`config.mk`:
```
export PLATFORM = asap7
export DESIGN_NAME = event_encoder
export DESIGN_NICKNAME = d
export VERILOG_FILES = /design/src/rtl/event_encoder.sv
export SDC_FILE = /design/constraint.sdc
export NUM_CORES = 1
export LEC_CHECK = 0
export BUFFER_PORTS_ARGS = -buffer_cell BUFx4_ASAP7_75t_R
export CORE_AREA = 1 1 7.1 7.3
export CORNER = TC
export CTS_CLUSTER_SIZE = 28
export DETAILED_ROUTE_END_ITERATION = 8
export DIE_AREA = 0 0 8.1 8.3
export PLACE_DENSITY = 0.9
export SYNTH_ARGS = -nofsm -noshare
export SYNTH_HDL_FRONTEND = slang
export SYNTH_SLANG_ARGS = --single-unit
```
`constraint.sdc`:
```
# times in ps, capacitances in fF
create_clock -name clk -period 500 [get_ports clk]
set_input_delay 0 -clock clk [delete_from_list [all_inputs] [get_ports clk]]
set_output_delay 0 -clock clk [all_outputs]
set_load 0.5 [all_outputs]
```
`src/rtl/event_encoder.sv`:
```
// Edge-triggered request encoder: rising edges on I are queued as pending bits and
// handed out one index at a time through a valid/ready slot (fixed priority or round-robin).
module event_encoder #(
  parameter int N    = 10,
  parameter int MODE = 0,
  localparam int W   = (N > 1) ? $clog2(N) : 1
) (
  input  logic         clk,
  input  logic         reset,
  input  logic [N-1:0] I,
  input  logic         clr,
  input  logic         out_ready,
  output logic         out_valid,
  output logic [W-1:0] Y,
  output logic [W:0]   pend_cnt,
  output logic         overflow
);

  logic [N-1:0]   i_q;
  logic [N-1:0]   pend;
  logic [N-1:0]   edge_vec;
  logic [N-1:0]   grant;
  logic [N-1:0]   rot;
  logic [2*N-1:0] dbl;
  logic [W-1:0]   last;
  logic [W-1:0]   base;
  logic [W-1:0]   sel_idx;
  logic           sel_found;
  logic           load;
  int             off;
  int             sum;

  assign edge_vec = I & ~i_q;
  assign load     = !out_valid || out_ready;

  // Round-robin rotates pending so the search start lands at bit 0, then takes the lowest set bit.
  always_comb begin
    sel_idx   = '0;
    sel_found = 1'b0;
    base      = (last == W'(N - 1)) ? '0 : last + 1'b1;
    dbl       = '0;
    rot       = '0;
    off       = 0;
    sum       = 0;
    if (MODE == 0) begin
      for (int i = 0; i < N; i++) begin
        if (pend[i]) begin
          sel_idx   = W'(i);
          sel_found = 1'b1;
        end
      end
    end else begin
      dbl = {pend, pend} >> base;
      rot = dbl[N-1:0];
      for (int i = N - 1; i >= 0; i--) begin
        if (rot[i]) begin
          off       = i;
          sel_found = 1'b1;
        end
      end
      sum = int'(base) + off;
      if (sum >= N) sum = sum - N;
      sel_idx = W'(sum);
    end
  end

  always_comb begin
    grant = '0;
    if (load && sel_found) grant[sel_idx] = 1'b1;
  end

  always_comb begin
    pend_cnt = '0;
    for (int i = 0; i < N; i++) pend_cnt = pend_cnt + {{W{1'b0}}, pend[i]};
  end

  always_ff @(posedge clk or posedge reset) begin
    if (reset) begin
      i_q       <= '0;
      pend      <= '0;
      out_valid <= 1'b0;
      Y         <= '0;
      overflow  <= 1'b0;
      last      <= W'(N - 1);
    end else if (clr) begin
      i_q       <= I;
      pend      <= '0;
      out_valid <= 1'b0;
      overflow  <= 1'b0;
      last      <= W'(N - 1);
    end else begin
      i_q  <= I;
      // A fresh edge on the bit granted this cycle re-arms it rather than being lost.
      pend <= (pend & ~grant) | edge_vec;
      if (|(edge_vec & pend & ~grant)) overflow <= 1'b1;
      if (load) begin
        out_valid <= sel_found;
        if (sel_found) begin
          Y    <= sel_idx;
          last <= sel_idx;
        end
      end
    end
  end

endmodule

```
# Yosys cells after proc, flatten, opt, wreduce, memory -nomap -nowiden
# Cells that the tools add are included.
# op_classes
bitwise	8
order_cmp	2
n_addsub	9
n_mux	27
reduce_logical	8
# op_table
operator	count
$and A10 B10 Y10	4
$mux W4	8
$add A5 B1 Y5	5
$mux W10	2
$not A10 Y10	2
$mux W1	16
$or A10 B10 Y10	1
$reduce_or A10 Y1	1
$add A4 B1 Y5	1
$lt A4 B5 Y1 const B	1
$add A3 B1 Y4	1
$demux W1 S4	1
$ge A4 B1 Y1 const B	1
$reduce_bool A2 Y1	2
$add A2 B1 Y3	1
$reduce_and A3 Y1	1
$add A1 B1 Y2	1
$logic_and A1 B1 Y1	2
$logic_not A1 Y1	1
$logic_or A1 B1 Y1	1
$not A1 Y1	1
# word_totals
inputBits	14
regBits	26

# Longest topological paths before layout
# Gate-level depths: netlist (run 1).
# logic_depth
depth_word	19
mapped_depth	8

# Worst setup path before layout (run 1)
# Ideal clock, no wire load.
# synth_timing
path_type	register to output
start	register pend[3]
end	output port pend_cnt[2]
arrival_time_ps	384.9
path_buffers	0
required_time_ps	500.0
setup_slack_ps	115.1
stages_incl_launch_ff	9
path_cell_list	DFFASRHQNx1 > INVx1 > FAx1 > FAx1 > INVx1 > FAx1 > AND2x2 > FAx1 > XOR2x2
# synth_between
elab_chain_cells	7
# synth_rtl
item	line_no	source
start, declared	20	logic [N-1:0] pend;
start signal, assigned	94	pend <= (pend & ~grant) | edge_vec;
$add A3 B1 Y4	74	for (int i = 0; i < N; i++) pend_cnt = pend_cnt + {{W{1'b0}}, pend[i]};
$add A4 B1 Y5	74	
$add A5 B1 Y5 (5 in series)	74	
end, declared	15	output logic [W:0] pend_cnt,
# No other way between the ends.

# Final worst setup path (run 1)
# layout_timing
start	register pend[5]
end	output port pend_cnt[2]
# layout_between
elab_chain_cells	5
# layout_rtl
item	line_no
$add A5 B1 Y5 (5 in series)	74
# No other way between the ends.

==> impl_metrics.py, run 1 <==
metrics = {
    "outcome": {
        "status": "complete, no violations",
    },
    "yosys": {
        "syn_area_sq_um": 20.0,
        "ys_warn_count": 1,
        "synthCells": 133,
        "synth.top_cells.by_area": "DFFASRHQNx1 (49%), FAx1 (6.1%), NAND2x1 (6.1%)",
        "synth_top_cell_by_area": "DFFASRHQNx1",
        "synthFlopType": "DFFASRHQNx1",
        "synth-seq-cells": 26,
        "syn_avg_cell_area_sq_um": 0.150,
        "synth_top_area_share_pct": 49.4,
        "ys_seq_area_share_pct": 49.4,
        "async_flop_share_pct": 100,
        "ys_types": 22,
    },
    "detailed_routing": {
        "vias": 1521,
        "postRouteAntennaNets": 0,
        "first_pass_iters": 2,
        "drc": 0,
        "dr.first_iter.drc_count": 38,
        "wl_m2_um": 117,
        "totalWireLength_um": 381,
        "wl_m4_um": 43,
        "routed_via_density": 5.72,
        "wl_m3_um": 205,
        "wire_per_inst_um": 1.43,
    },
    "placement": {
        "port_buffers": 23,
        "place_hpwl_um": 278,
        "gp_congestion": 0.499,
    },
    "min_path": {
        "worst_hold_path_type": "in -> reg",
    },
    "clock_tree": {
        "clock_sinks": 26,
        "clock_path_buffers": 2,
        "cts-root-buf": "BUFx2",
        "cts_buffers": 3,
        "clk_pin_slew_ps": 45,
        "h-tree-depth": 1,
        "clk_latency_ps": 51,
        "cts_tree": "built",
    },
    "final_layout": {
        "final_common_cell": "BUFx2",
        "area_delta_synth_final_pct": 39.4,
        "n_fill_cell": 169,
        "final_cell_mix": "BUFx2 (37), DFFASRHQNx1 (26), TIEHIx1 (26), BUFx4 (23), INVx1 (20)",
        "drive_above_1_share_pct": 42.7,
        "antennaDiodeCount": 0,
        "layout.nets": 241,
    },
    "global_route": {
        "grt_use_total_pct": 7.62,
        "grt_pass1_vias": 1533,
        "gr-total-overflow": 0,
        "grt_pass1_wl_um": 661,
        "grt_max_degree": 27,
    },
    "setup_path": {
        "start_kind": "register",
        "crit_path_end_kind": "output port",
        "timing_worst_setup_path_type": "reg -> out",
        "crit_arrival_ps": 478,
        "path_max_fanout": 5,
        "rrSetupSlack_ps": 153,
        "critPathRequiredTime_ps": 500,
    },
    "power": {
        "p_seq_share_pct": 38.0,
        "combinationalPowerShare_pct": 41.4,
        "p_sw_w": 0.0000493,
        "p_int_w": 0.000101,
        "power.leakage_nw": 18.4,
        "clkPwrFrac_pct": 20.6,
        "p_per_area_mw_per_mm2": 5420,
        "switching_share_pct": 32.7,
        "ir_worst_vdd_v": 0.00178,
        "total_power_w": 0.000151,
    },
    "timing": {
        "worst_pin_slew_ps": 217,
        "fin_crit_ps": 478,
        "fin_setup_tns_ps": 0,
        "slew_headroom_pct": 32.3,
        "finClkSkew_ps": 6.08,
        "drv_slew": 0,
        "period_share_pct": 95.7,
        "finalSetupViolCount": 0,
        "finalHoldViolations": 0,
        "fmax_ghz": 2.09,
    },
    "floorplan": {
        "core_area_sq_um": 37.6,
        "die_width_um": 8.10,
        "initial_core_util_pct": 53.1,
        "dieHeight_um": 8.30,
        "num_io_pins": 25,
        "die-area_sq_um": 67.2,
        "rows": 23,
    },
    "job": {
        "maxCapViolations": 0,
    },
}
sequential cells by signal, summed over array words and instances, names as in the netlist:
signal / flops
i_q: 10
pend: 10
Y: 4
out_valid: 1
overflow: 1
final timing paths:
path	startpoint	endpoint	depth (start not counted)
hold reg to reg	Y[2]	Y[2]	1
hold / removal	I[0]	i_q[0]	4
min in group asynchronous	reset	i_q[3]	2
setup / recovery	pend[5]	pend_cnt[2]	9
setup reg to reg	pend[9]	overflow	8
max in group asynchronous	reset	out_valid	2
power by group through the flow:
stage	sequential, W	combinational [W]	clock [W]
final	0.0000572	0.0000625	0.0000311
after global routing	0.0000575	0.0000659	0.0000326
after CTS	0.0000576	0.0000592	0.0000312
after detailed placement	0.0000593	0.0000547	0
after global placement	0.0000591	0.0000534	0
after floorplan	0.0000586	0.0000375	0
per-stage QoR:
stage | instances | hold WS (ps) | instance area (sq um) | setup slack [ps] | util (%)
after floorplan | 158 | -10.4 | 21.1 | 115 | -
after detailed placement | 223 | 13.5 | 24.5 | 65.7 | 65.1
after global routing | 266 | 0.669 | 27.8 | -4.30 | 74.1
after global placement | 223 | 13.4 | 24.5 | 81.8 | 65.1
final | 266 | 1.76 | 27.8 | 21.7 | 74.1
after CTS | 261 | 1.04 | 27.3 | 2.34 | 72.7
repair_timing:
item                                   CTS  global route
setup buffers                            0             5
hold buffers                            34             0
endpoints found under the hold margin   22             0
resized for setup                        0             1
setup endpoints to repair                0             3
per-layer routing:
layer | part of all wire (%) | global-route usage, %
M3 | 54 | 17.9
M5 | 3.7 | 2.17
M2 | 31 | 14.5
M7 | 0 | 0
M4 | 11 | 2.32
M6 | 0 | 0
synthesized netlist by cell type, types with 2 or more instances:
cell type,n
OA21x2,7
OR2x2,3
NOR2x1,3
AND4x1,3
OAI21x1,4
OR3x1,4
AND2x2,5
AO21x1,8
FAx1,6
NAND2x1,14
AOI21x1,10
OA22x2,2
BUFx2,4
OA211x2,7
DFFASRHQNx1,26
INVx1,21
kinds of logic after synthesis:
kind of cell | Yosys count | share of synthesized area (%)
fa+ha+maj | 6 | 6.14
xor+xnor | 2 | 1.61
other cells | 2 | 0.438
flops | 26 | 49.4
buf+inv | 25 | 6.06
simple gates | 34 | 15.6
compound gates | 38 | 20.8
cell type report:
type | count | area [sq um] | share of cell area [%]
well taps | 46 | 1.34 | 4.82
flip-flops and latches | 26 | 9.86 | 35.4
multi-input cells | 80 | 8.81 | 31.6
repair buffers | 62 | 5.32 | 19.1
tie cells | 27 | 1.18 | 4.24
inverters | 21 | 0.933 | 3.35
clock buffers | 4 | 0.394 | 1.41
worst max-delay path: stages, from the launching register on:
cell	delay, ps
DFFASRHQNx1	88
FAx1	62
INVx1	22
FAx1	54
INVx1	19
FAx1	59
AND2x2	32
FAx1	30
XOR2x2	35
BUFx4	25
Note: power is estimated with default switching activity, not from simulation.
==> run 2, diff against run 1 <==
- CORE_AREA: 1 1 7.1 7.3 -> 1 1 7.4 7.6
- DIE_AREA: 0 0 8.1 8.3 -> 0 0 8.4 8.6
- PLACE_DENSITY: 0.9 -> 0.86
- clock period: 500 -> 390 ps (I/O delays scaled with it)
==> impl_metrics.py, run 2 (synthesis results as in run 1) <==
metrics = {
    "setup_path": {
        "reg2reg_depth": 8,
        "crit_arrival_ps": 457,
        "cp.depth": 10,
        "critPathRequiredTime_ps": 390,
        "crit_path_end_kind": "output port",
        "start_kind": "register",
        "slowest_stage": "DFFASRHQNx1",
        "crit_path_max_incr_delay_ps": 78,
        "cp_common_cell": "FAx1",
        "path_max_fanout": 3,
        "crit_family": "adder cells",
        "crit_buf_inv": 4,
        "cp_cell_sequence": "INVx2, FAx1, BUFx3, FAx1, INVx1, FAx1, AND2x2, FAx1, XOR2x2, BUFx6f",
        "timing_worst_setup_path_type": "reg -> out",
    },
    "timing": {
        "finalHoldViolations": 0,
        "worst_pin_slew_ps": 213,
        "finClkSkew_ps": 5.58,
        "fmax_ghz": 2.19,
        "rsz0062_at_grt": "true",
        "period_share_pct": 117,
        "drv_slew": 0,
        "fin_hold_ws_ps": 0.543,
        "fin_crit_ps": 457,
        "slew_headroom_pct": 33.3,
        "setup_slack_ps": -67.2,
        "finalSetupViolCount": 4,
    },
    "job": {
        "maxCapViolations": 0,
    },
    "clock_tree": {
        "clk_latency_ps": 51,
        "h-tree-depth": 1,
        "cts_tree": "built",
        "clock_path_buffers": 2,
        "clock_sinks": 26,
        "cts-root-buf": "BUFx2",
        "cts_buffers": 3,
        "clk_pin_slew_ps": 46,
    },
    "placement": {
        "place_area_sq_um": 25.1,
        "gp_congestion": 0.506,
        "dp_cells": 232,
        "place_hpwl_um": 280,
        "port_buffers": 23,
    },
    "floorplan": {
        "die_width_um": 8.40,
        "dieHeight_um": 8.60,
        "die-area_sq_um": 72.2,
        "num_io_pins": 25,
        "rows": 24,
        "initial_core_util_pct": 48.3,
        "core_area_sq_um": 41.3,
    },
    "final_layout": {
        "n_fill_cell": 182,
        "layout.nets": 245,
        "postLayoutCoreUtil_pct": 68.5,
        "area_delta_synth_final_pct": 41.8,
        "top_regs": "i_q (10), pend (10), Y (4)",
        "drive_above_1_share_pct": 43.8,
        "finalNonFillerCells": 272,
        "antennaDiodeCount": 0,
        "fin_area_sq_um": 28.3,
        "final_cell_mix": "BUFx2 (37), DFFASRHQNx1 (26), TIEHIx1 (26), INVx1 (20), BUFx4 (19)",
        "ff_latch_area_sq_um": 9.86,
        "multiInputGateArea_sq_um": 8.81,
        "final_common_cell": "BUFx2",
    },
    "detailed_routing": {
        "routed.top_layer": "M5",
        "drc": 0,
        "first_pass_iters": 3,
        "wl_m2_um": 119,
        "vias": 1536,
        "wl_m4_um": 39,
        "routed_via_density": 5.65,
        "totalWireLength_um": 386,
        "wl_m3_um": 215,
        "postRouteAntennaNets": 0,
        "wire_per_inst_um": 1.42,
        "dr.first_iter.drc_count": 35,
    },
    "outcome": {
        "status": "finished with violations",
        "violations": "negative setup slack",
    },
    "power": {
        "p_seq_share_pct": 36.6,
        "p_sw_w": 0.0000652,
        "power.leakage_nw": 19.0,
        "p_int_w": 0.000134,
        "ir_worst_vdd_v": 0.00185,
        "p_per_area_mw_per_mm2": 7030,
        "combinationalPowerShare_pct": 43.0,
        "switching_share_pct": 32.8,
        "clkPwrFrac_pct": 20.4,
    },
    "global_route": {
        "grt_pass1_wl_um": 632,
        "grt_use_total_pct": 6.82,
        "grt_max_degree": 27,
        "grt_pass1_vias": 1515,
        "gr-total-overflow": 0,
    },
    "min_path": {
        "worst_hold_path_type": "in -> reg",
        "hold_depth": 4,
    },
}
==> run 2: final timing paths <==
path | startpoint | endpoint | slack [ps]
max | pend[3] | pend_cnt[2] | -67
min | I[6] | i_q[6] | 0.5
max reg2reg | pend[9] | overflow | 41
min reg2reg | Y[2] | Y[2] | 54
max in group asynchronous | reset | pend[8] | 351
min in group asynchronous | reset | i_q[0] | 4
==> run 2: worst reg2reg max path, delay by kind of cell, from the launching register on <==
| kind | cells | stage delay, ps |
|---|---|---|
| AO/OA/AOI/OAI | 6 | 189 |
| flip-flops | 1 | 81 |
| AND/OR/NAND/NOR | 1 | 26 |
| buffers and inverters | 1 | 34 |
==> run 2: per-stage QoR <==
| step | setup TNS [ps] | setup slack (ps) | power, W |
|---|---|---|---|
| 2_1_floorplan | 0 | 5.11 | 0.000123 |
| 3_3_place_gp | -9.39 | -6.06 | 0.000150 |
| 3_5_place_dp | -43.8 | -18.9 | 0.000151 |
| 4_1_cts | -269 | -79.7 | 0.000198 |
| 5_1_grt | -312 | -90.6 | 0.000204 |
| 6_report | -223 | -67.2 | 0.000199 |
==> run 2: repair_timing <==
action	4_1_cts	5_1_grt
endpoints found under the setup margin	4	4
setup buffers	2	3
hold buffers	34	0
resized for setup	6	1
hold endpoints to repair	22	0
pin swaps	6	6
==> run 2: routing by layer <==
| layer | vias to the layer above | GRT usage [%] |
|---|---|---|
| M7 | - | 0 |
| M6 | 0 | 0 |
| M5 | 0 | 2.04 |
| M4 | 14 | 2.49 |
| M3 | 128 | 15.4 |
| M2 | 820 | 12.9 |
| M1 | 574 | - |
==> run 2: final cells by class <==
cell class              count  share of cell area, %
well taps                  48                   4.95
repair buffers             66                   20.2
flip-flops and latches     26                   34.8
multi-input cells          80                   31.1
inverters                  21                   3.30
clock buffers               4                   1.39
tie cells                  27                   4.17
==> run 2: power groups by stage <==
stage / sequential (W) / clock [W] / combinational (W)
finish: 0.0000729 / 0.0000405 / 0.0000855
global route: 0.0000733 / 0.0000418 / 0.0000892
CTS: 0.0000730 / 0.0000406 / 0.0000845
detailed placement: 0.0000752 / 0 / 0.0000755
global placement: 0.0000751 / 0 / 0.0000745
floorplan: 0.0000751 / 0 / 0.0000481
==> run 3, diff against run 2 <==
--- a/config.mk
+++ b/config.mk
@@ -8,3 +8,3 @@
 export BUFFER_PORTS_ARGS = -buffer_cell BUFx4_ASAP7_75t_R
-export CORE_AREA = 1 1 7.4 7.6
+export CORE_AREA = 1 1 7.1 7.3
 export CORNER = TC
@@ -12,4 +12,4 @@
 export DETAILED_ROUTE_END_ITERATION = 8
-export DIE_AREA = 0 0 8.4 8.6
-export PLACE_DENSITY = 0.86
+export DIE_AREA = 0 0 8.1 8.3
+export PLACE_DENSITY = 0.9
 export SYNTH_ARGS = -nofsm -noshare
==> constraint.sdc (replaced) <==
# times in ps, capacitances in fF
create_clock -name clk -period 471 [get_ports clk]
set_input_delay 94.2 -clock clk [delete_from_list [all_inputs] [get_ports clk]]
set_output_delay 94.2 -clock clk [all_outputs]
set_load 0.5 [all_outputs]
==> impl_metrics.py, run 3 (synthesis results as in run 1) <==
metrics = {
    "detailed_routing": {
        "first_pass_iters": 2,
        "totalWireLength_um": 346,
        "routed_via_density": 5.66,
        "dr.first_iter.drc_count": 50,
        "postRouteAntennaNets": 0,
        "vias": 1335,
        "drc": 0,
        "wire_per_inst_um": 1.47,
        "wl_m4_um": 30,
        "wl_m2_um": 117,
        "wl_m3_um": 185,
    },
    "final_layout": {
        "drive_above_1_share_pct": 33.7,
        "layout.nets": 211,
        "multiInputGateArea_sq_um": 8.81,
        "postLayoutCoreUtil_pct": 68.3,
        "ff_latch_area_sq_um": 9.86,
        "final_cell_mix": "DFFASRHQNx1 (26), TIEHIx1 (26), INVx1 (20), BUFx4 (19), NAND2x1 (14)",
        "n_fill_cell": 183,
        "antennaDiodeCount": 0,
        "area_delta_synth_final_pct": 28.6,
        "top_regs": "i_q (10), pend (10), Y (4)",
    },
    "floorplan": {
        "die-area_sq_um": 67.2,
        "initial_core_util_pct": 53.1,
        "core_area_sq_um": 37.6,
        "num_io_pins": 25,
        "rows": 23,
        "die_width_um": 8.10,
        "dieHeight_um": 8.30,
    },
    "power": {
        "p_per_area_mw_per_mm2": 5980,
        "power.leakage_nw": 16.6,
        "total_power_w": 0.000154,
        "ir_worst_vdd_v": 0.00199,
    },
    "clock_tree": {
        "h-tree-depth": 1,
        "clock_sinks": 26,
        "cts_tree": "built",
        "clock_path_buffers": 2,
        "clk_pin_slew_ps": 47,
        "cts_hold_buf": 0,
        "cts_buffers": 3,
        "cts-root-buf": "BUFx2",
        "clk_latency_ps": 52,
    },
    "setup_path": {
        "path_max_fanout": 2,
        "crit_path_end_kind": "output port",
        "timing_worst_setup_path_type": "reg -> out",
        "crit_arrival_ps": 462,
        "rrSetupSlack_ps": 129,
        "critPathRequiredTime_ps": 377,
        "start_kind": "register",
    },
    "global_route": {
        "gr-total-overflow": 0,
        "grt_use_total_pct": 6.77,
        "grt_pass1_vias": 1359,
        "grt_max_degree": 27,
        "grt_pass1_wl_um": 583,
    },
    "timing": {
        "drv_slew": 0,
        "finalHoldViolations": 0,
        "finalSetupViolCount": 4,
        "worst_pin_slew_ps": 218,
        "fin_crit_ps": 556,
        "period_share_pct": 118,
        "fmax_ghz": 1.80,
        "slew_headroom_pct": 32.0,
        "finClkSkew_ps": 6.58,
        "setup_slack_ps": -85.0,
        "rsz0062_at_grt": "true",
    },
    "outcome": {
        "status": "finished with violations",
        "violations": "negative setup slack",
    },
    "placement": {
        "port_buffers": 23,
        "gp_congestion": 0.520,
        "place_hpwl_um": 278,
    },
    "job": {
        "maxCapViolations": 0,
    },
    "min_path": {
        "worst_hold_path_type": "in -> reg",
    },
}
-- run 3: cell types whose count changed in the layout (fill, tap and decap cells not counted), sizes merged --
cell  change
BUF      -35
INV       +1
-- run 3: worst paths after layout --
kind	cells past startpoint	startpoint	end
min in group asynchronous	2	reset	i_q[9]
hold reg to reg	1	Y[2]	Y[2]
setup / recovery	9	pend[3]	pend_cnt[1]
setup reg to reg	8	pend[8]	overflow
max in group asynchronous	2	reset	Y[0]
hold / removal	1	I[3]	i_q[3]
-- run 3: cell type report --
type | instances | area share, %
Inverter | 21 | 3.64
Tie cell | 27 | 4.60
Tap cell | 46 | 5.23
Sequential cell | 26 | 38.4
Multi-Input combinational cell | 80 | 34.3
Timing Repair Buffer | 32 | 12.7
Clock inverter | 1 | 0.284
Clock buffer | 3 | 0.852
-- run 3: repair_timing --
action,CTS,global route
setup buffers,2,2
cloned,0,0
pin swaps,7,4
endpoints found under the setup margin,4,4
resized for setup,6,1
-- run 3: layer usage --
layer / global-route usage [%] / vias up / share of wire, %
M5: 2.04 / 0 / 3.5
M2: 14.1 / 727 / 34
M3: 14.8 / 85 / 53
M7: 0 / - / 0
M6: 0 / 0 / 0
M4: 2.01 / 16 / 8.7
M1: - / 507 / -
-- run 3: metrics by stage --
stage               hold WS (ps)  setup WS [ps]  TNS (ps)  instances  area (sq um)
floorplan                   54.8          -5.15     -7.95        158          21.1
global placement            56.5          -24.9     -58.6        230          25.1
detailed placement          56.8          -39.9      -111        230          25.1
CTS                         42.8          -89.4      -302        235          25.6
global route                40.4           -103      -353        236          25.7
finish                      42.1          -85.0      -291        236          25.7
-- run 3: worst max-delay path, stage by stage (launching register included) --
cell and delay, ps:
DFFASRHQNx1 72, INVx1 21, FAx1 60, FAx1 66
INVx1 20, FAx1 54, AND2x2 34, FAx1 51
INVx1 16, BUFx4f 18
-- run 3: power by group --
part	total (W)	switching, W	internal [W]
Sequential	0.0000602	0.00000422	0.0000560
Clock	0.0000278	0.0000202	0.00000756
Combinational	0.0000655	0.0000285	0.0000369
Total	0.000154	0.0000530	0.000100
